===== src/rtl/atm_cash_dispenser.sv =====
// Note dispenser behind the ATM controller: plans a greedy 500/200/100 split of an
// approved amount against cassette stock, then releases the notes one pulse at a time.
module atm_cash_dispenser #(
    parameter int AMT_W     = 21,
    parameter int CNT_W     = 8,
    parameter int NOTE_GAP  = 4,
    parameter int MAX_NOTES = 40,
    parameter int INIT_500  = 50,
    parameter int INIT_200  = 50,
    parameter int INIT_100  = 50
) (
    input  logic             clk,
    input  logic             reset,
    input  logic             txn_success,
    input  logic [AMT_W-1:0] amount_withdraw,
    input  logic             refill,
    output logic             dispense_500,
    output logic             dispense_200,
    output logic             dispense_100,
    output logic             busy,
    output logic             done,
    output logic             dispense_err,
    output logic [CNT_W-1:0] cnt_500,
    output logic [CNT_W-1:0] cnt_200,
    output logic [CNT_W-1:0] cnt_100
);

    localparam logic [2:0] S_IDLE     = 3'd0;
    localparam logic [2:0] S_CHECK    = 3'd1;
    localparam logic [2:0] S_PLAN     = 3'd2;
    localparam logic [2:0] S_DISPENSE = 3'd3;
    localparam logic [2:0] S_DONE     = 3'd4;
    localparam logic [2:0] S_ERR      = 3'd5;

    localparam int GAP_W = (NOTE_GAP > 1) ? $clog2(NOTE_GAP) : 1;
    localparam int TOT_W = CNT_W + 2;

    logic [2:0]       state_reg, state_next;
    logic [AMT_W-1:0] rem_reg, rem_next;
    logic [GAP_W-1:0] gap_reg, gap_next;

    // Index 0/1/2 = 500/200/100 cassette, which is also the greedy priority order.
    logic [CNT_W-1:0] cnt_cur  [3];
    logic [CNT_W-1:0] plan_cur [3];
    logic [2:0]       pulse_cur;
    logic [2:0]       can_take;
    logic [2:0]       has_notes;
    logic [2:0]       plan_inc;
    logic [2:0]       disp_fire;
    logic [TOT_W-1:0] note_total;
    logic             idle_start;
    logic             idle_refill;

    assign idle_start  = (state_reg == S_IDLE) && txn_success;
    assign idle_refill = (state_reg == S_IDLE) && refill;
    assign note_total  = TOT_W'(plan_cur[0]) + TOT_W'(plan_cur[1]) + TOT_W'(plan_cur[2]);

    genvar gi;
    generate
        for (gi = 0; gi < 3; gi++) begin : g_cassette
            localparam logic [AMT_W-1:0] DENOM = (gi == 0) ? AMT_W'(500) :
                                                 (gi == 1) ? AMT_W'(200) : AMT_W'(100);
            localparam logic [CNT_W-1:0] LOAD  = (gi == 0) ? CNT_W'(INIT_500) :
                                                 (gi == 1) ? CNT_W'(INIT_200) : CNT_W'(INIT_100);

            logic [CNT_W-1:0] cnt_reg;
            logic [CNT_W-1:0] plan_reg;
            logic             pulse_reg;

            // Planned notes never exceed stock, so the decrement cannot wrap.
            assign can_take[gi]  = (rem_reg >= DENOM) && (plan_reg < cnt_reg);
            assign has_notes[gi] = (plan_reg != '0);
            assign cnt_cur[gi]   = cnt_reg;
            assign plan_cur[gi]  = plan_reg;
            assign pulse_cur[gi] = pulse_reg;

            always_ff @(posedge clk) begin
                if (reset) begin
                    cnt_reg   <= LOAD;
                    plan_reg  <= '0;
                    pulse_reg <= 1'b0;
                end else begin
                    pulse_reg <= disp_fire[gi];
                    if (idle_refill) begin
                        cnt_reg <= LOAD;
                    end else if (disp_fire[gi]) begin
                        cnt_reg <= cnt_reg - CNT_W'(1);
                    end
                    if (idle_start) begin
                        plan_reg <= '0;
                    end else if (plan_inc[gi]) begin
                        plan_reg <= plan_reg + CNT_W'(1);
                    end else if (disp_fire[gi]) begin
                        plan_reg <= plan_reg - CNT_W'(1);
                    end
                end
            end
        end
    endgenerate

    always_comb begin
        state_next = state_reg;
        rem_next   = rem_reg;
        gap_next   = gap_reg;
        plan_inc   = '0;
        disp_fire  = '0;
        case (state_reg)
            S_IDLE: begin
                if (txn_success) begin
                    rem_next   = amount_withdraw;
                    gap_next   = '0;
                    state_next = S_CHECK;
                end
            end
            S_CHECK: begin
                if ((rem_reg == '0) || ((rem_reg % AMT_W'(100)) != '0)) begin
                    state_next = S_ERR;
                end else begin
                    state_next = S_PLAN;
                end
            end
            S_PLAN: begin
                // Another note is still wanted; refuse if the plan is already full.
                if (can_take != '0) begin
                    if (note_total >= TOT_W'(MAX_NOTES)) begin
                        state_next = S_ERR;
                    end else if (can_take[0]) begin
                        plan_inc = 3'b001;
                        rem_next = rem_reg - AMT_W'(500);
                    end else if (can_take[1]) begin
                        plan_inc = 3'b010;
                        rem_next = rem_reg - AMT_W'(200);
                    end else begin
                        plan_inc = 3'b100;
                        rem_next = rem_reg - AMT_W'(100);
                    end
                end else if (rem_reg == '0) begin
                    gap_next   = '0;
                    state_next = S_DISPENSE;
                end else begin
                    state_next = S_ERR;
                end
            end
            S_DISPENSE: begin
                if (has_notes == '0) begin
                    state_next = S_DONE;
                end else if (gap_reg == '0) begin
                    gap_next = GAP_W'(NOTE_GAP - 1);
                    if (has_notes[0]) begin
                        disp_fire = 3'b001;
                    end else if (has_notes[1]) begin
                        disp_fire = 3'b010;
                    end else begin
                        disp_fire = 3'b100;
                    end
                end else begin
                    gap_next = gap_reg - GAP_W'(1);
                end
            end
            S_DONE:  state_next = S_IDLE;
            S_ERR:   state_next = S_IDLE;
            default: state_next = S_IDLE;
        endcase
    end

    always_ff @(posedge clk) begin
        if (reset) begin
            state_reg <= S_IDLE;
            rem_reg   <= '0;
            gap_reg   <= '0;
        end else begin
            state_reg <= state_next;
            rem_reg   <= rem_next;
            gap_reg   <= gap_next;
        end
    end

    assign dispense_500 = pulse_cur[0];
    assign dispense_200 = pulse_cur[1];
    assign dispense_100 = pulse_cur[2];
    assign busy         = (state_reg != S_IDLE);
    assign done         = (state_reg == S_DONE);
    assign dispense_err = (state_reg == S_ERR);
    assign cnt_500      = cnt_cur[0];
    assign cnt_200      = cnt_cur[1];
    assign cnt_100      = cnt_cur[2];

endmodule


===== config.mk =====
export PLATFORM = asap7
export DESIGN_NAME = atm_cash_dispenser
export DESIGN_NICKNAME = d
export VERILOG_FILES = /design/src/rtl/atm_cash_dispenser.sv
export SDC_FILE = /design/constraint.sdc
export NUM_CORES = 1
export LEC_CHECK = 0
export BUFFER_PORTS_ARGS = -buffer_cell BUFx4_ASAP7_75t_R
export CORE_ASPECT_RATIO = 1.4
export CORE_UTILIZATION = 42
export CORNER = WC
export DETAILED_ROUTE_END_ITERATION = 8
export PLACE_DENSITY = 0.67
export SKIP_CTS_REPAIR_TIMING = 1
export SLEW_MARGIN = 40
export SYNTH_ARGS = -nofsm -noshare
export SYNTH_HDL_FRONTEND = slang
export SYNTH_SLANG_ARGS = --single-unit

===== constraint.sdc =====
# times in ps, capacitances in fF
create_clock -name clk -period 2930 [get_ports clk]
set_clock_uncertainty 10 [all_clocks]
set_input_delay 293 -clock clk [delete_from_list [all_inputs] [get_ports clk]]
set_output_delay 293 -clock clk [all_outputs]
set_load 2 [all_outputs]

===== asap7_excerpts/config.mk =====
# From asap7/config.mk (excerpt)
# The design's config.mk overrides what is set with ?=.
export DONT_USE_CELLS          = *x1p*_ASAP7* *xp*_ASAP7*
export DONT_USE_CELLS          += SDF* ICG*
export PLACE_DENSITY ?= 0.60
export MIN_ROUTING_LAYER       ?= M2
export MIN_CLK_ROUTING_LAYER   ?= M4
export MAX_ROUTING_LAYER       ?= M7

===== asap7_excerpts/tech.lef =====
# From asap7/lef/asap7_tech_1x_201209.lef (excerpt)
LAYER M1
  TYPE ROUTING ;
  DIRECTION VERTICAL ;
  PITCH 0.036 ;
  WIDTH 0.018 ;
END M1
LAYER M2
  TYPE ROUTING ;
  DIRECTION HORIZONTAL ;
  WIDTH 0.018 ;
  PITCH 0.045 0.036 ;
END M2
LAYER M3
  TYPE ROUTING ;
  DIRECTION VERTICAL ;
  PITCH 0.036 ;
  WIDTH 0.018 ;
END M3
LAYER M4
  TYPE ROUTING ;
  DIRECTION HORIZONTAL ;
  PITCH 0.048 ;
  WIDTH 0.024 ;
END M4
LAYER M5
  TYPE ROUTING ;
  DIRECTION VERTICAL ;
  PITCH 0.048 ;
  WIDTH 0.024 ;
END M5
LAYER M6
  TYPE ROUTING ;
  DIRECTION HORIZONTAL ;
  PITCH 0.064 ;
  WIDTH 0.032 ;
END M6
LAYER M7
  TYPE ROUTING ;
  DIRECTION VERTICAL ;
  PITCH 0.064 ;
  WIDTH 0.032 ;
  TYPE ROUTING ;
  DIRECTION VERTICAL ;
END M7
# From asap7/lef/asap7sc7p5t_28_R_1x_220121a.lef (excerpt)
SITE asap7sc7p5t
  CLASS CORE ;
  SIZE 0.054 BY 0.270 ;
END asap7sc7p5t

===== asap7_excerpts/setRC.tcl =====
# From asap7/setRC.tcl (excerpt)
# Resistance in kohm and capacitance in fF, per um of wire. Final timing uses extracted values instead.
set_layer_rc -layer M2 -resistance 4.62311E-02 -capacitance 1.84542E-01
set_layer_rc -layer M3 -resistance 3.63251E-02 -capacitance 1.53955E-01
set_layer_rc -layer M4 -resistance 2.03083E-02 -capacitance 1.89434E-01
set_layer_rc -layer M5 -resistance 1.93005E-02 -capacitance 1.71593E-01
set_layer_rc -layer M6 -resistance 1.18619E-02 -capacitance 1.76146E-01
set_layer_rc -layer M7 -resistance 1.25311E-02 -capacitance 1.47030E-01
set_wire_rc -signal -resistance 3.23151E-02 -capacitance 1.73323E-01
set_wire_rc -clock -resistance 5.13971E-02 -capacitance 1.44549E-01

===== asap7_excerpts/cells.lib =====
/* Parts of the Liberty data used for synthesis and timing (excerpt, values as in the source). It
   holds, for a selection of cell families, the type with the most total area after synthesis of run
   1. It also covers part of the worst setup path after layout of run 1. Some of that path's arcs
   have their delay table, in full. Units and nominal conditions, the same in each file, are given
   once. Everything else is left out. */
/* asap7/lib/NLDM/asap7sc7p5t_AO_RVT_SS_nldm_211120.lib.gz */
library (asap7sc7p5t_AO_RVT_SS_nldm_211120) {
  delay_model : table_lookup;
  capacitive_load_unit (1,ff);
  leakage_power_unit : "1pW";
  time_unit : "1ps";
  voltage_unit : "1V";
  input_threshold_pct_fall : 50;
  input_threshold_pct_rise : 50;
  nom_temperature : 100;
  nom_voltage : 0.63;
  output_threshold_pct_fall : 50;
  output_threshold_pct_rise : 50;
  slew_lower_threshold_pct_fall : 10;
  slew_lower_threshold_pct_rise : 10;
  slew_upper_threshold_pct_fall : 90;
  slew_upper_threshold_pct_rise : 90;
  operating_conditions (PVT_0P63V_100C) {
    process : 1;
    temperature : 100;
    voltage : 0.63;
  }
  cell (AO21x1_ASAP7_75t_R) {
    area : 0.08748;
    leakage_power () {
      value : 1595.57;
    }
    pin (Y) {
      direction : output;
      function : "(A1 * A2) + (B)";
    }
    pin (A1) {
      direction : input;
      capacitance : 0.514506;
      rise_capacitance : 0.514506;
      fall_capacitance : 0.50706;
    }
    pin (A2) {
      direction : input;
      capacitance : 0.528252;
      rise_capacitance : 0.528014;
      fall_capacitance : 0.528252;
    }
    pin (B) {
      direction : input;
      capacitance : 0.529141;
      rise_capacitance : 0.525341;
      fall_capacitance : 0.529141;
    }
  }
}
/* asap7/lib/NLDM/asap7sc7p5t_OA_RVT_SS_nldm_211120.lib.gz */
library (asap7sc7p5t_OA_RVT_SS_nldm_211120) {
  lu_table_template (delay_template_7x7_x1) {
    variable_1 : input_net_transition;
    variable_2 : total_output_net_capacitance;
  }
  cell (OA211x2_ASAP7_75t_R) {
    area : 0.11664;
    pin (Y) {
      direction : output;
      function : "(A1 * B * C) + (A2 * B * C)";
      timing () {
        related_pin : "A1";
        timing_sense : positive_unate;
        timing_type : combinational;
        cell_fall (delay_template_7x7_x1) {
          index_1 ("5, 10, 20, 40, 80, 160, 320");
          index_2 ("1.44, 2.88, 5.76, 11.52, 23.04, 46.08, 92.16");
          values ( \
            "48.7493, 54.8439, 64.547, 80.7502, 109.99, 166.318, 278.167", \
            "49.9649, 56.0692, 65.7736, 81.9416, 111.195, 167.538, 279.357", \
            "52.2261, 58.3237, 67.9616, 84.1614, 113.373, 169.702, 281.57", \
            "56.8861, 62.9885, 72.6912, 88.8438, 118.083, 174.419, 286.267", \
            "65.9658, 72.1268, 81.8807, 97.9023, 127.023, 183.384, 295.138", \
            "79.7234, 86.2773, 96.5354, 113.163, 142.785, 199.203, 310.913", \
            "99.7409, 106.917, 117.877, 135.451, 165.633, 221.99, 334.234" \
          );
        }
      }
    }
    pin (A1) {
      direction : input;
      capacitance : 0.452518;
      rise_capacitance : 0.450054;
      fall_capacitance : 0.452518;
    }
    pin (A2) {
      direction : input;
      capacitance : 0.481403;
      rise_capacitance : 0.481403;
      fall_capacitance : 0.480953;
    }
    pin (B) {
      direction : input;
      capacitance : 0.364942;
      rise_capacitance : 0.364942;
      fall_capacitance : 0.359935;
    }
    pin (C) {
      direction : input;
      capacitance : 0.375156;
      rise_capacitance : 0.375156;
      fall_capacitance : 0.368269;
    }
  }
}
/* asap7/lib/NLDM/asap7sc7p5t_SEQ_RVT_SS_nldm_220123.lib */
library (asap7sc7p5t_SEQ_RVT_SS_nldm_220123) {
  cell (DFFHQNx1_ASAP7_75t_R) {
    area : 0.2916;
    leakage_power () {
      value : 3148.24;
    }
    pin (QN) {
      direction : output;
      function : "IQN";
    }
    pin (CLK) {
      direction : input;
      capacitance : 0.446638;
      rise_capacitance : 0.446567;
      fall_capacitance : 0.446638;
    }
    pin (D) {
      direction : input;
      capacitance : 0.524726;
      rise_capacitance : 0.524726;
      fall_capacitance : 0.518657;
    }
    ff (IQN,IQNN) {
      clocked_on : "CLK";
      next_state : "!D";
    }
  }
}
/* asap7/lib/NLDM/asap7sc7p5t_SIMPLE_RVT_SS_nldm_211120.lib.gz */
library (asap7sc7p5t_SIMPLE_RVT_SS_nldm_211120) {
  lu_table_template (delay_template_7x7_x1) {
    variable_1 : input_net_transition;
    variable_2 : total_output_net_capacitance;
  }
  cell (AND2x2_ASAP7_75t_R) {
    area : 0.08748;
    leakage_power () {
      value : 2258.46;
    }
    pin (Y) {
      direction : output;
      function : "(A * B)";
    }
    pin (A) {
      direction : input;
      capacitance : 0.447496;
      rise_capacitance : 0.447496;
      fall_capacitance : 0.437154;
    }
    pin (B) {
      direction : input;
      capacitance : 0.490388;
      rise_capacitance : 0.489888;
      fall_capacitance : 0.490388;
    }
  }
  cell (NAND2x1_ASAP7_75t_R) {
    area : 0.08748;
    leakage_power () {
      value : 1019.9;
    }
    pin (Y) {
      direction : output;
      function : "(!A) + (!B)";
    }
    pin (A) {
      direction : input;
      capacitance : 0.924899;
      rise_capacitance : 0.924899;
      fall_capacitance : 0.89242;
    }
    pin (B) {
      direction : input;
      capacitance : 0.924444;
      rise_capacitance : 0.924352;
      fall_capacitance : 0.924444;
    }
  }
  cell (NOR3x1_ASAP7_75t_R) {
    area : 0.16038;
    pin (Y) {
      direction : output;
      function : "(!A * !B * !C)";
      timing () {
        related_pin : "B";
        timing_sense : negative_unate;
        timing_type : combinational;
        cell_fall (delay_template_7x7_x1) {
          index_1 ("5, 10, 20, 40, 80, 160, 320");
          index_2 ("0.72, 1.44, 2.88, 5.76, 11.52, 23.04, 46.08");
          values ( \
            "14.367, 18.0384, 25.2198, 39.2766, 67.3111, 123.048, 234.597", \
            "15.9995, 19.7316, 26.9154, 40.9856, 68.9479, 124.771, 236.282", \
            "19.6017, 23.2629, 30.4807, 44.7168, 72.6991, 128.522, 239.86", \
            "26.3265, 30.6084, 38.2149, 52.3979, 80.2559, 136.139, 247.342", \
            "36.0938, 42.0527, 51.9829, 67.6754, 95.5569, 151.123, 262.358", \
            "50.4826, 58.5274, 71.9754, 93.5565, 126.854, 182.256, 293.29", \
            "72.2316, 83.1161, 101.362, 131.093, 176.276, 244.768, 356.81" \
          );
        }
      }
    }
    pin (A) {
      direction : input;
      capacitance : 1.23665;
      rise_capacitance : 1.23665;
      fall_capacitance : 1.23195;
    }
    pin (B) {
      direction : input;
      capacitance : 1.19875;
      rise_capacitance : 1.16281;
      fall_capacitance : 1.19875;
    }
    pin (C) {
      direction : input;
      capacitance : 1.15363;
      rise_capacitance : 1.11065;
      fall_capacitance : 1.15363;
    }
  }
  cell (XNOR2x2_ASAP7_75t_R) {
    area : 0.16038;
    leakage_power () {
      value : 3279.96;
    }
    pin (Y) {
      direction : output;
      function : "(A * B) + (!A * !B)";
    }
    pin (A) {
      direction : input;
      capacitance : 0.902191;
      rise_capacitance : 0.901377;
      fall_capacitance : 0.902191;
    }
    pin (B) {
      direction : input;
      capacitance : 0.858791;
      rise_capacitance : 0.858791;
      fall_capacitance : 0.773648;
    }
  }
}

## Cells and area after synthesis of run 1, for the excerpt's cell types

Cells by type:

| cell | number | total area (sq um) |
|---|---|---|
| DFFHQNx1 | 77 | 22.453 |
| AO21x1 | 96 | 8.398 |
| AND2x2 | 95 | 8.311 |
| XNOR2x2 | 45 | 7.217 |
| NAND2x1 | 74 | 6.474 |
| OA211x2 | 34 | 3.966 |
| NOR3x1 | 11 | 1.764 |
| types not in the excerpt (41) | 688 | 69.138 |
| total | 1120 | 127.721 |

## Cell delays on the worst setup path of the routed design of run 1

With extracted wires. A load is pins plus wire; the timer also models wire resistance, so a delay can differ from the table's value at that load.

- Path kind: register -> register
- Clock arrival at the launching flip-flop: 94.7 ps

Arc by arc:

| cell | timing arc | transitions | wire delay to the input (ps) | input slew (ps) | fanout | load capacitance (fF) | cell delay (ps) | output arrival (ps) |
|---|---|---|---|---|---|---|---|---|
| DFFHQNx1 | CLK -> QN | rise -> rise | 0.0 | 38.7 | 12 | 9.66 | 147.3 | 242.0 |
| INVx1 | A -> Y | rise -> fall | 0.4 | 156.4 | 8 | 6.62 | 88.3 | 330.7 |
| OR4x1 | A -> Y | fall -> fall | 0.9 | 102.9 | 2 | 1.72 | 79.7 | 411.4 |
| AO21x1 | A1 -> Y | fall -> fall | 0.1 | 34.9 | 3 | 2.26 | 47.4 | 458.9 |
| AND3x2 | A -> Y | fall -> fall | 0.2 | 33.0 | 4 | 3.27 | 39.3 | 498.5 |
| OR4x1 | B -> Y | fall -> fall | 0.3 | 23.2 | 4 | 2.83 | 72.7 | 571.5 |
| AND2x2 | A -> Y | fall -> fall | 0.5 | 44.8 | 6 | 4.12 | 51.9 | 623.8 |
| OR3x1 | A -> Y | fall -> fall | 0.2 | 29.5 | 5 | 3.84 | 65.5 | 689.5 |
| NAND2x1 | A -> Y | fall -> rise | 0.2 | 51.1 | 5 | 3.36 | 49.0 | 738.7 |
| AO32x1 | B1 -> Y | rise -> rise | 0.3 | 63.9 | 8 | 6.75 | 92.1 | 831.1 |
| AO21x1 | A2 -> Y | rise -> rise | 1.3 | 109.5 | 2 | 1.16 | 49.6 | 882.1 |
| AND4x2 | B -> Y | rise -> rise | 0.1 | 25.6 | 7 | 5.43 | 72.4 | 954.6 |
| [10 not listed] | -- | -- | -- | -- | -- | -- | -- | -- |
| AND4x1 | D -> Y | fall -> fall | 0.1 | 24.8 | 2 | 1.23 | 33.3 | 1689.4 |
| AO21x1 | B -> Y | fall -> fall | 0.1 | 18.2 | 10 | 6.54 | 64.5 | 1754.0 |
| OR4x1 | B -> Y | fall -> fall | 1.4 | 75.9 | 2 | 1.63 | 75.0 | 1830.4 |
| OA211x2 | C -> Y | fall -> fall | 0.0 | 33.1 | 6 | 4.59 | 77.0 | 1907.5 |
| OR3x1 | B -> Y | fall -> fall | 0.3 | 41.6 | 1 | 0.43 | 48.1 | 1955.9 |
| OA211x2 | B -> Y | fall -> fall | 0.0 | 17.2 | 1 | 1.12 | 55.3 | 2011.2 |
| OAI22x1 | A1 -> Y | fall -> rise | 0.1 | 22.4 | 4 | 3.42 | 37.6 | 2048.8 |
| NOR3x1 | B -> Y | rise -> fall | 0.3 | 66.5 | 3 | 2.58 | 45.3 | 2094.4 |
| OA211x2 | A2 -> Y | fall -> fall | 0.2 | 45.9 | 2 | 1.61 | 60.8 | 2155.4 |
| OR3x1 | C -> Y | fall -> fall | 0.1 | 26.9 | 1 | 1.00 | 49.7 | 2205.2 |
| OA31x2 | A2 -> Y | fall -> fall | 0.1 | 21.6 | 2 | 1.16 | 39.2 | 2244.5 |
| OA211x2 | A1 -> Y | fall -> fall | 0.1 | 18.8 | 1 | 0.64 | 48.5 | 2293.1 |

- Data arrival time: 2293.2 ps
- Data required time: 3010.7 ps
- Setup slack: 717.5 ps

==> results.yml, run 1 <==
sta:
  grt_setup_unrepaired: "false"
  fin_crit_sh_pct: 75.5
  max_freq_mhz: 452
  maxSlewHeadroom_pct: 44.3
  max_slew.worst_pin.slew_ps: 178
  timing.final.crit_period_ps: 2213
  finish_stage_setup_viols: 0
  report.final.slew_viol_count: 0
  fin_setup_tns_ps: 0
  hold_violations: 0
cts:
  cts_tree: "done"
  clock_sink_count: 77
  clock_root_cell: "BUFx4_ASAP7_75t_R"
  cts_max_level: 3
  cts-buffers-inserted: 9
  clk-insertion-delay-late_ps: 95
  ctsLongestPathBuffers: 2
  worst_setup_hold_path_clk_slew_ps: 39
critical_path:
  worst_r2r_path_depth: 33
  startpoint_type: "flop"
  timing.setup.critical_path_class: "flop to flop"
  worst_setup_path_endpoint: "state_reg[0]"
  cp_max_fanout: 12
  critical_path.startpoint: "rem_reg[20]"
  worstPathRequired_ps: 3011
  timing.critical_path.mode_cell: "OA211x2_ASAP7_75t_R"
  cpMaxStageDelayCell: "DFFHQNx1_ASAP7_75t_R"
  crit_path_end_kind: "flop"
  cp_slowest_stage_delay_ps: 147
  critical_path.reg2reg.startpoint: "rem_reg[20]"
  r2r_end: "state_reg[0]"
  r2r_slack_ps: 717
  critPathArrivalTime_ps: 2293
yosys:
  syn_area_um2: 128
  async_reset_ff_share_pct: 0
  post-synth-top-count-cell: "INVx1_ASAP7_75t_R"
  netlist_instances: 1120
  synthDominantCellAreaShare_pct: 17.6
  top_cells_by_area_in_the_synthesized_netlist: "DFFHQNx1_ASAP7_75t_R, AO21x1_ASAP7_75t_R, AND2x2_ASAP7_75t_R, AND3x1_ASAP7_75t_R, XNOR2x2_ASAP7_75t_R"
  post_synthesis_net_count: 1159
  yosysUniqueCellTypes: 48
  post-synth-top-area-cell: "DFFHQNx1_ASAP7_75t_R"
  yosysWarningCount: 1
  synth-seq-cells: 77
  main_flop_type_after_synthesis: "DFFHQNx1_ASAP7_75t_R"
  synth_commonest_cells: "INVx1_ASAP7_75t_R, AO21x1_ASAP7_75t_R, AND2x2_ASAP7_75t_R, AND3x1_ASAP7_75t_R, DFFHQNx1_ASAP7_75t_R"
  yosysSeqAreaShare_pct: 17.6
  syn_area_per_cell_um2: 0.114
floorplan:
  starting_utilization_of_the_core_area_pct: 42.4
  chipWidth_um: 16.7
  design.core.area_um2: 301
  dieHeight_um: 22.6
  fp.dieArea_um2: 379
  num_io_pins: 55
  fp-row-count: 76
global_routing:
  number_of_global_route_vias_before_repair: 8978
  global_route.overflow_total: 0
  grt_max_degree: 35
  gr-usage-all-layers_pct: 8.37
  global_route_wire_length_before_repair_mm: 4.25
finish:
  num-nets-final: 1168
  final_layout_size_suffix_gt1_share_pct: 34.6
  utilization_after_layout_pct: 44.9
  area_growth_syn_to_layout_pct: 5.90
  number_of_fillers_in_the_final_layout: 1616
  largest_register_ff_count: 24
  num_antenna_cells: 0
drt:
  wirelength_routed_mm: 2.64
  avgViaCountPerCell: 7.58
  detail_route.drc_violations: 0
  routed_wire_length_per_instance_um: 2.05
  first_iter_violations: 173
  vias: 9742
  drt-pass1-iter-count: 4
  drt.antenna.violating_nets: 0
placed_design:
  hpwl_mm: 2.10
  routabilityCongestion: 0.550
  buffer_ports.inserted: 54
hold_path:
  min-delay-start: "rem_reg[15]"
  hold_class: "flop to flop"
run:
  drv.max_cap_violation_count: 0
outcome:
  run_status: "completed"
==> worst max-delay path: cells and delay by family, from the launching register on <==
kind	cells	cell delay (ps)
AO/OA/AOI/OAI	17	1031
XOR/XNOR	1	72
buffers and inverters	1	88
flip-flops	1	147
AND/OR/NAND/NOR	14	846
==> layout by cell type (no fill, tap or decap), drive strengths merged, types with 12 or more instances in the layout <==
cell type | Yosys | layout
AO22 | 15 | 15
AND4 | 31 | 31
XNOR2 | 46 | 46
OR2 | 19 | 19
OAI21 | 38 | 38
DFFHQN | 77 | 77
AND3 | 84 | 84
OA211 | 34 | 34
AOI21 | 33 | 33
INV | 121 | 122
OR4 | 17 | 17
NOR2 | 40 | 40
MAJ | 26 | 26
NAND2 | 74 | 74
OA21 | 48 | 48
AO21 | 97 | 97
OR3 | 37 | 37
FA | 14 | 14
AND2 | 96 | 96
AO221 | 12 | 12
BUF | 72 | 85
==> final cells by class <==
type / instances / area [um^2] / share of cell area [%]
Multi-Input combinational cell: 850 / 93.8 / 69.3
Sequential cell: 77 / 22.5 / 16.6
Timing Repair Buffer: 70 / 7.01 / 5.18
Inverter: 121 / 5.31 / 3.92
Tap cell: 152 / 4.43 / 3.28
Clock buffer: 15 / 2.17 / 1.61
Clock inverter: 1 / 0.0729 / 0.0539
==> how the worst min path moves through the flow <==
stage,slack [ps],to,cells after the start
3_3_place_gp,91,gap_reg[1],2
4_1_cts,94,gap_reg[1],2
6_report,92,rem_reg[15],1
2_1_floorplan,88,gap_reg[1],2
5_1_grt,97,rem_reg[15],1
3_5_place_dp,93,gap_reg[1],2
==> cells by family (layout without fill, tap and decap cells) <==
kind of cell / count (synthesis) / in the layout / synth area share [%]
buffers and inverters: 193 / 207 / 9.01
AOI/OAI and AO/OA: 334 / 334 / 31.1
xor gates and xnor gates: 47 / 47 / 5.91
adders and majority gates: 40 / 40 / 4.91
and+or+nand+nor: 429 / 429 / 31.5
DFF: 77 / 77 / 17.6
==> stage by stage <==
stage | hold WS (ps) | cells | area (um^2) | setup WS [ps]
6_report | 92.3 | 1286 | 135 | 717
5_1_grt | 97.3 | 1286 | 135 | 656
4_1_cts | 93.8 | 1282 | 135 | 730
3_5_place_dp | 92.6 | 1266 | 133 | 744
3_3_place_gp | 91.3 | 1256 | 132 | 763
2_1_floorplan | 88.4 | 1120 | 128 | 934
==> layer usage <==
metal | up-vias | part of all wire (%) | wire length, um | GRT usage [%]
M6 | 0 | 0 | 0 | 0
M3 | 354 | 56 | 1470 | 19.6
M4 | 31 | 5.5 | 144 | 1.27
M7 | - | 0 | 0 | 0
M1 | 3938 | - | - | -
M5 | 0 | 1.1 | 29 | 1.17
M2 | 5419 | 38 | 990 | 18.0
Power of run 1 is not shown: default switching activity piles up to over one toggle a cycle in this logic, so the estimate is an artifact.
==> run 2: changes to the inputs <==
--- a/config.mk
+++ b/config.mk
@@ -10,7 +10,7 @@
 export CORE_UTILIZATION = 42
 export CORNER = WC
 export DETAILED_ROUTE_END_ITERATION = 8
-export PLACE_DENSITY = 0.67
+export PLACE_DENSITY = 0.69
 export SKIP_CTS_REPAIR_TIMING = 1
 export SLEW_MARGIN = 40
 export SYNTH_ARGS = -nofsm -noshare
==> constraint.sdc (replaced) <==
# times in ps, capacitances in fF
create_clock -name clk -period 1844 [get_ports clk]
set_clock_uncertainty 10 [all_clocks]
set_input_delay 184.4 -clock clk [delete_from_list [all_inputs] [get_ports clk]]
set_output_delay 184.4 -clock clk [all_outputs]
set_load 2 [all_outputs]
==> run 2 against run 1 <==
The flow now finishes with violations (setup timing). Maximum frequency rose by 16%. First-iteration DRC count rose by 18%. Utilization rose by 5.1 points.
==> results.yml, run 2 (synthesized netlist as in run 1, its figures left out) <==
critical_path:
  critical_path.startpoint: "rem_reg[16]"
  critical_path.reg2reg.startpoint: "rem_reg[16]"
  timing.critical_path.mode_cell: "OA211x2_ASAP7_75t_R"
  startpoint_type: "flop"
  cpMaxStageDelayCell: "DFFHQNx1_ASAP7_75t_R"
  crit_path_end_kind: "flop"
  cp_max_fanout: 8
  worstPathRequired_ps: 1921
  timing.setup.critical_path_class: "flop to flop"
  worst_r2r_path_depth: 36
  cp_slowest_stage_delay_ps: 110
  critPathArrivalTime_ps: 1981
cts:
  clock_sink_count: 77
  worst_setup_hold_path_clk_slew_ps: 34
  cts_max_level: 3
  clk-insertion-delay-late_ps: 96
  clock_root_cell: "BUFx4_ASAP7_75t_R"
  cts_tree: "done"
  ctsLongestPathBuffers: 2
  cts-buffers-inserted: 9
finish:
  most_used_cells_in_the_layout_excluding_fill_and_tap_cells: "BUFx2_ASAP7_75t_R, INVx1_ASAP7_75t_R, AO21x1_ASAP7_75t_R, AND2x2_ASAP7_75t_R, AND3x1_ASAP7_75t_R"
  num_antenna_cells: 0
  final_layout_size_suffix_gt1_share_pct: 44.5
  utilization_after_layout_pct: 50.0
  num-nets-final: 1352
  area_growth_syn_to_layout_pct: 18.0
  largest_register_ff_count: 24
  mostFrequentLayoutCell: "BUFx2_ASAP7_75t_R"
  number_of_fillers_in_the_final_layout: 1626
drt:
  detail_route.drc_violations: 0
  vias: 10468
  drt.antenna.violating_nets: 0
  avgViaCountPerCell: 7.12
  first_iter_violations: 205
  drt-pass1-iter-count: 4
  wirelength_routed_mm: 2.75
  routed_wire_length_per_instance_um: 1.87
outcome:
  failing_checks: "setup timing"
  run_status: "complete, but fails checks"
global_routing:
  gr-usage-all-layers_pct: 8.65
  global_route_wire_length_before_repair_mm: 4.46
  global_route.overflow_total: 0
  grt_max_degree: 36
  number_of_global_route_vias_before_repair: 9784
run:
  drv.max_cap_violation_count: 0
sta:
  timing.final.crit_period_ps: 1904
  finish_stage_setup_viols: 3
  fin_setup_tns_ps: -165
  final_critical_path_setup_slack_ps: -59.9
  max_slew.worst_pin.slew_ps: 161
  grt_setup_unrepaired: "true"
  hold_violations: 0
  fin_crit_sh_pct: 103
  max_freq_mhz: 525
  report.final.slew_viol_count: 0
  maxSlewHeadroom_pct: 49.7
placed_design:
  hpwl_mm: 2.22
  routabilityCongestion: 0.556
  buffer_ports.inserted: 54
floorplan:
  chipWidth_um: 16.7
  dieHeight_um: 22.6
  fp-row-count: 76
  design.core.area_um2: 301
  starting_utilization_of_the_core_area_pct: 42.4
  num_io_pins: 55
  fp.dieArea_um2: 379
hold_path:
  holdPathStages: 1
  min-delay-start: "rem_reg[4]"
  hold_class: "flop to flop"
==> run 2: routing by layer <==
metal | track usage [%] | vias up | wire [um]
M7 | 0 | - | 0
M6 | 0 | 0 | 0
M5 | 1.15 | 0 | 30
M4 | 1.30 | 36 | 174
M3 | 20.7 | 400 | 1560
M2 | 18.1 | 5727 | 983
M1 | - | 4305 | -
==> run 2: final cells by class <==
cell class                      count  area, um^2  share of cell area [%]
Multi-Input combinational cell    850        94.7                    62.8
Sequential cell                    77        22.5                    14.9
Timing Repair Buffer              254        22.0                    14.6
Inverter                          121        5.31                    3.52
Tap cell                          152        4.43                    2.94
Clock buffer                       16        1.82                    1.21
==> run 2: worst paths after layout <==
path / endpoint / slack, ps
setup reg to reg: state_reg[0] / -60
setup / recovery: state_reg[0] / -60
hold reg to reg: rem_reg[4] / 92
hold / removal: rem_reg[4] / 92
==> run 2: per-stage QoR <==
step                instance area (um^2)  worst slack, ps  hold slack [ps]  instances
finish                               151            -59.9             91.9       1470
global route                         151             -108             99.8       1470
CTS                                  147            -93.2             92.6       1442
detailed placement                   145            -78.7             90.5       1426
global placement                     145            -68.0             91.1       1419
floorplan                            128             -138             88.4       1120
==> run 2: critical path: cells and delay by family (launching register included) <==
family,cells,cell delay [ps]
AO/OA/AOI/OAI,17,865
AND/OR/NAND/NOR,15,745
buffers and inverters,3,121
flip-flops,1,110
XOR/XNOR,1,41
Power of run 2 is left out for the same reason.
==> run 3: changes to the inputs <==
--- a/config.mk
+++ b/config.mk
@@ -5,12 +5,13 @@
 export SDC_FILE = /design/constraint.sdc
 export NUM_CORES = 1
 export LEC_CHECK = 0
-export BUFFER_PORTS_ARGS = -buffer_cell BUFx4_ASAP7_75t_R
 export CORE_ASPECT_RATIO = 1.4
 export CORE_UTILIZATION = 42
 export CORNER = WC
 export DETAILED_ROUTE_END_ITERATION = 8
-export PLACE_DENSITY = 0.69
+export DONT_BUFFER_PORTS = 1
+export PLACE_DENSITY = 0.67
+export SETUP_SLACK_MARGIN = 10.0
 export SKIP_CTS_REPAIR_TIMING = 1
 export SLEW_MARGIN = 40
 export SYNTH_ARGS = -nofsm -noshare
==> constraint.sdc (replaced) <==
# times in ps, capacitances in fF
create_clock -name clk -period 1640 [get_ports clk]
set_clock_uncertainty 10 [all_clocks]
set_input_delay 164 -clock clk [delete_from_list [all_inputs] [get_ports clk]]
set_output_delay 164 -clock clk [all_outputs]
set_load 2 [all_outputs]
==> run 3 against run 2 <==
The run still ends with setup timing unresolved. Critical path type unchanged. Register-to-register slack lost 200 ps. Worst hold slack lost 48 ps. Die area unchanged. Final area is 4.4% lower. First-iteration DRC count decreased by 16%. Clock-buffer cell count decreased by 4. Setup slack got worse by 200 ps. Global-route usage increased by 0.11 points.
==> results.yml, run 3 (synthesized netlist as in run 1, its figures left out) <==
outcome:
  run_status: "complete, but fails checks"
  failing_checks: "setup timing"
placed_design:
  hpwl_mm: 2.26
  routabilityCongestion: 0.583
  placedCellCount: 1377
  buffer_ports.inserted: 0
global_routing:
  global_route_wire_length_before_repair_mm: 4.44
  gr-usage-all-layers_pct: 8.76
  number_of_global_route_vias_before_repair: 9625
  global_route.overflow_total: 0
  grt_max_degree: 36
sta:
  max_slew.worst_pin.slew_ps: 162
  hold_violations: 0
  finish_stage_setup_viols: 3
  fin_crit_sh_pct: 116
  report.final.slew_viol_count: 0
  max_freq_mhz: 528
  final_critical_path_setup_slack_ps: -255
  maxSlewHeadroom_pct: 49.3
  grt_setup_unrepaired: "true"
  timing.final.crit_period_ps: 1895
  fin_worst_hold_slack_ps: 43.8
floorplan:
  chipWidth_um: 16.7
  starting_utilization_of_the_core_area_pct: 42.4
  fp.dieArea_um2: 379
  num_io_pins: 55
  fp-row-count: 76
  design.core.area_um2: 301
  dieHeight_um: 22.6
drt:
  drt-pass1-iter-count: 4
  wl_m4_um: 238
  routed_wire_length_per_instance_um: 1.98
  avgViaCountPerCell: 7.37
  detail_route.drc_violations: 0
  m3RoutedLength_mm: 1.54
  wirelength_routed_mm: 2.78
  first_iter_violations: 173
  vias: 10357
  wire_length_on_m2_um: 946
  drt.antenna.violating_nets: 0
cts:
  cts_tree: "done"
  worst_setup_hold_path_clk_slew_ps: 44
  cts-buffers-inserted: 9
  cts_max_level: 3
  clock_sink_count: 77
  ctsLongestPathBuffers: 2
  clock_root_cell: "BUFx4_ASAP7_75t_R"
  clk-insertion-delay-late_ps: 97
finish:
  number_of_fillers_in_the_final_layout: 1596
  num-nets-final: 1287
  largest_register_ff_count: 24
  final_layout_size_suffix_gt1_share_pct: 41.1
  final-instance-count-excl-fill: 1405
  mostFrequentLayoutCell: "BUFx2_ASAP7_75t_R"
  num_antenna_cells: 0
  most_used_cells_in_the_layout_excluding_fill_and_tap_cells: "BUFx2_ASAP7_75t_R, INVx1_ASAP7_75t_R, AO21x1_ASAP7_75t_R, AND2x2_ASAP7_75t_R, AND3x1_ASAP7_75t_R"
  area_growth_syn_to_layout_pct: 12.8
critical_path:
  worstPathRequired_ps: 1721
  cp_slowest_stage_delay_ps: 106
  cp_max_fanout: 6
  startpoint_type: "flop"
  crit_path_end_kind: "flop"
  timing.critical_path.mode_cell: "OR3x1_ASAP7_75t_R"
  cpMaxStageDelayCell: "DFFHQNx1_ASAP7_75t_R"
  r2r_slack_ps: -255
  timing.setup.critical_path_class: "flop to flop"
  critPathArrivalTime_ps: 1976
run:
  drv.max_cap_violation_count: 0
hold_path:
  hold_class: "input pin to flop"
run 3: cell types whose count changed in the layout (fill, tap and decap cells not counted), sizes merged:
cell / before / now
BUF: 270 / 201
INV: 121 / 125
run 3: final timing paths:
kind                     from            to  depth (start not counted)
setup / recovery  rem_reg[17]  state_reg[2]                         39
hold / removal          reset    rem_reg[8]                          1
setup reg to reg  rem_reg[17]  state_reg[2]                         39
hold reg to reg    gap_reg[1]    gap_reg[1]                          2
run 3: metrics by stage:
stage	utilization [%]	setup TNS, ps	worst slack (ps)	cell area [um^2]
finish	47.8	-737	-255	144
global route	47.8	-889	-305	144
CTS	47.3	-814	-280	142
detailed placement	46.5	-770	-265	140
global placement	46.3	-741	-254	140
floorplan	-	-982	-342	128
run 3: critical path, delay by kind of cell (launching register included):
family / cells / cell delay (ps)
compound gates: 19 / 883
xor+xnor: 1 / 48
buf+inv: 6 / 230
flops: 1 / 106
simple gates: 13 / 604
run 3: metal layers:
layer	track usage (%)	part of all wire, %
M7	0	0.036
M6	0	0
M5	1.47	1.9
M4	2.13	8.6
M3	20.9	55
M2	17.4	34
run 3: final cells by class:
| type | count | area, um^2 | area share, % |
|---|---|---|---|
| Timing Repair Buffer | 189 | 15.2 | 10.5 |
| Inverter | 121 | 5.29 | 3.67 |
| Clock buffer | 12 | 1.87 | 1.30 |
| Tap cell | 152 | 4.43 | 3.08 |
| Multi-Input combinational cell | 850 | 94.3 | 65.5 |
| Sequential cell | 77 | 22.5 | 15.6 |
| Clock inverter | 4 | 0.408 | 0.283 |
Power of run 3 is left out for the same reason.
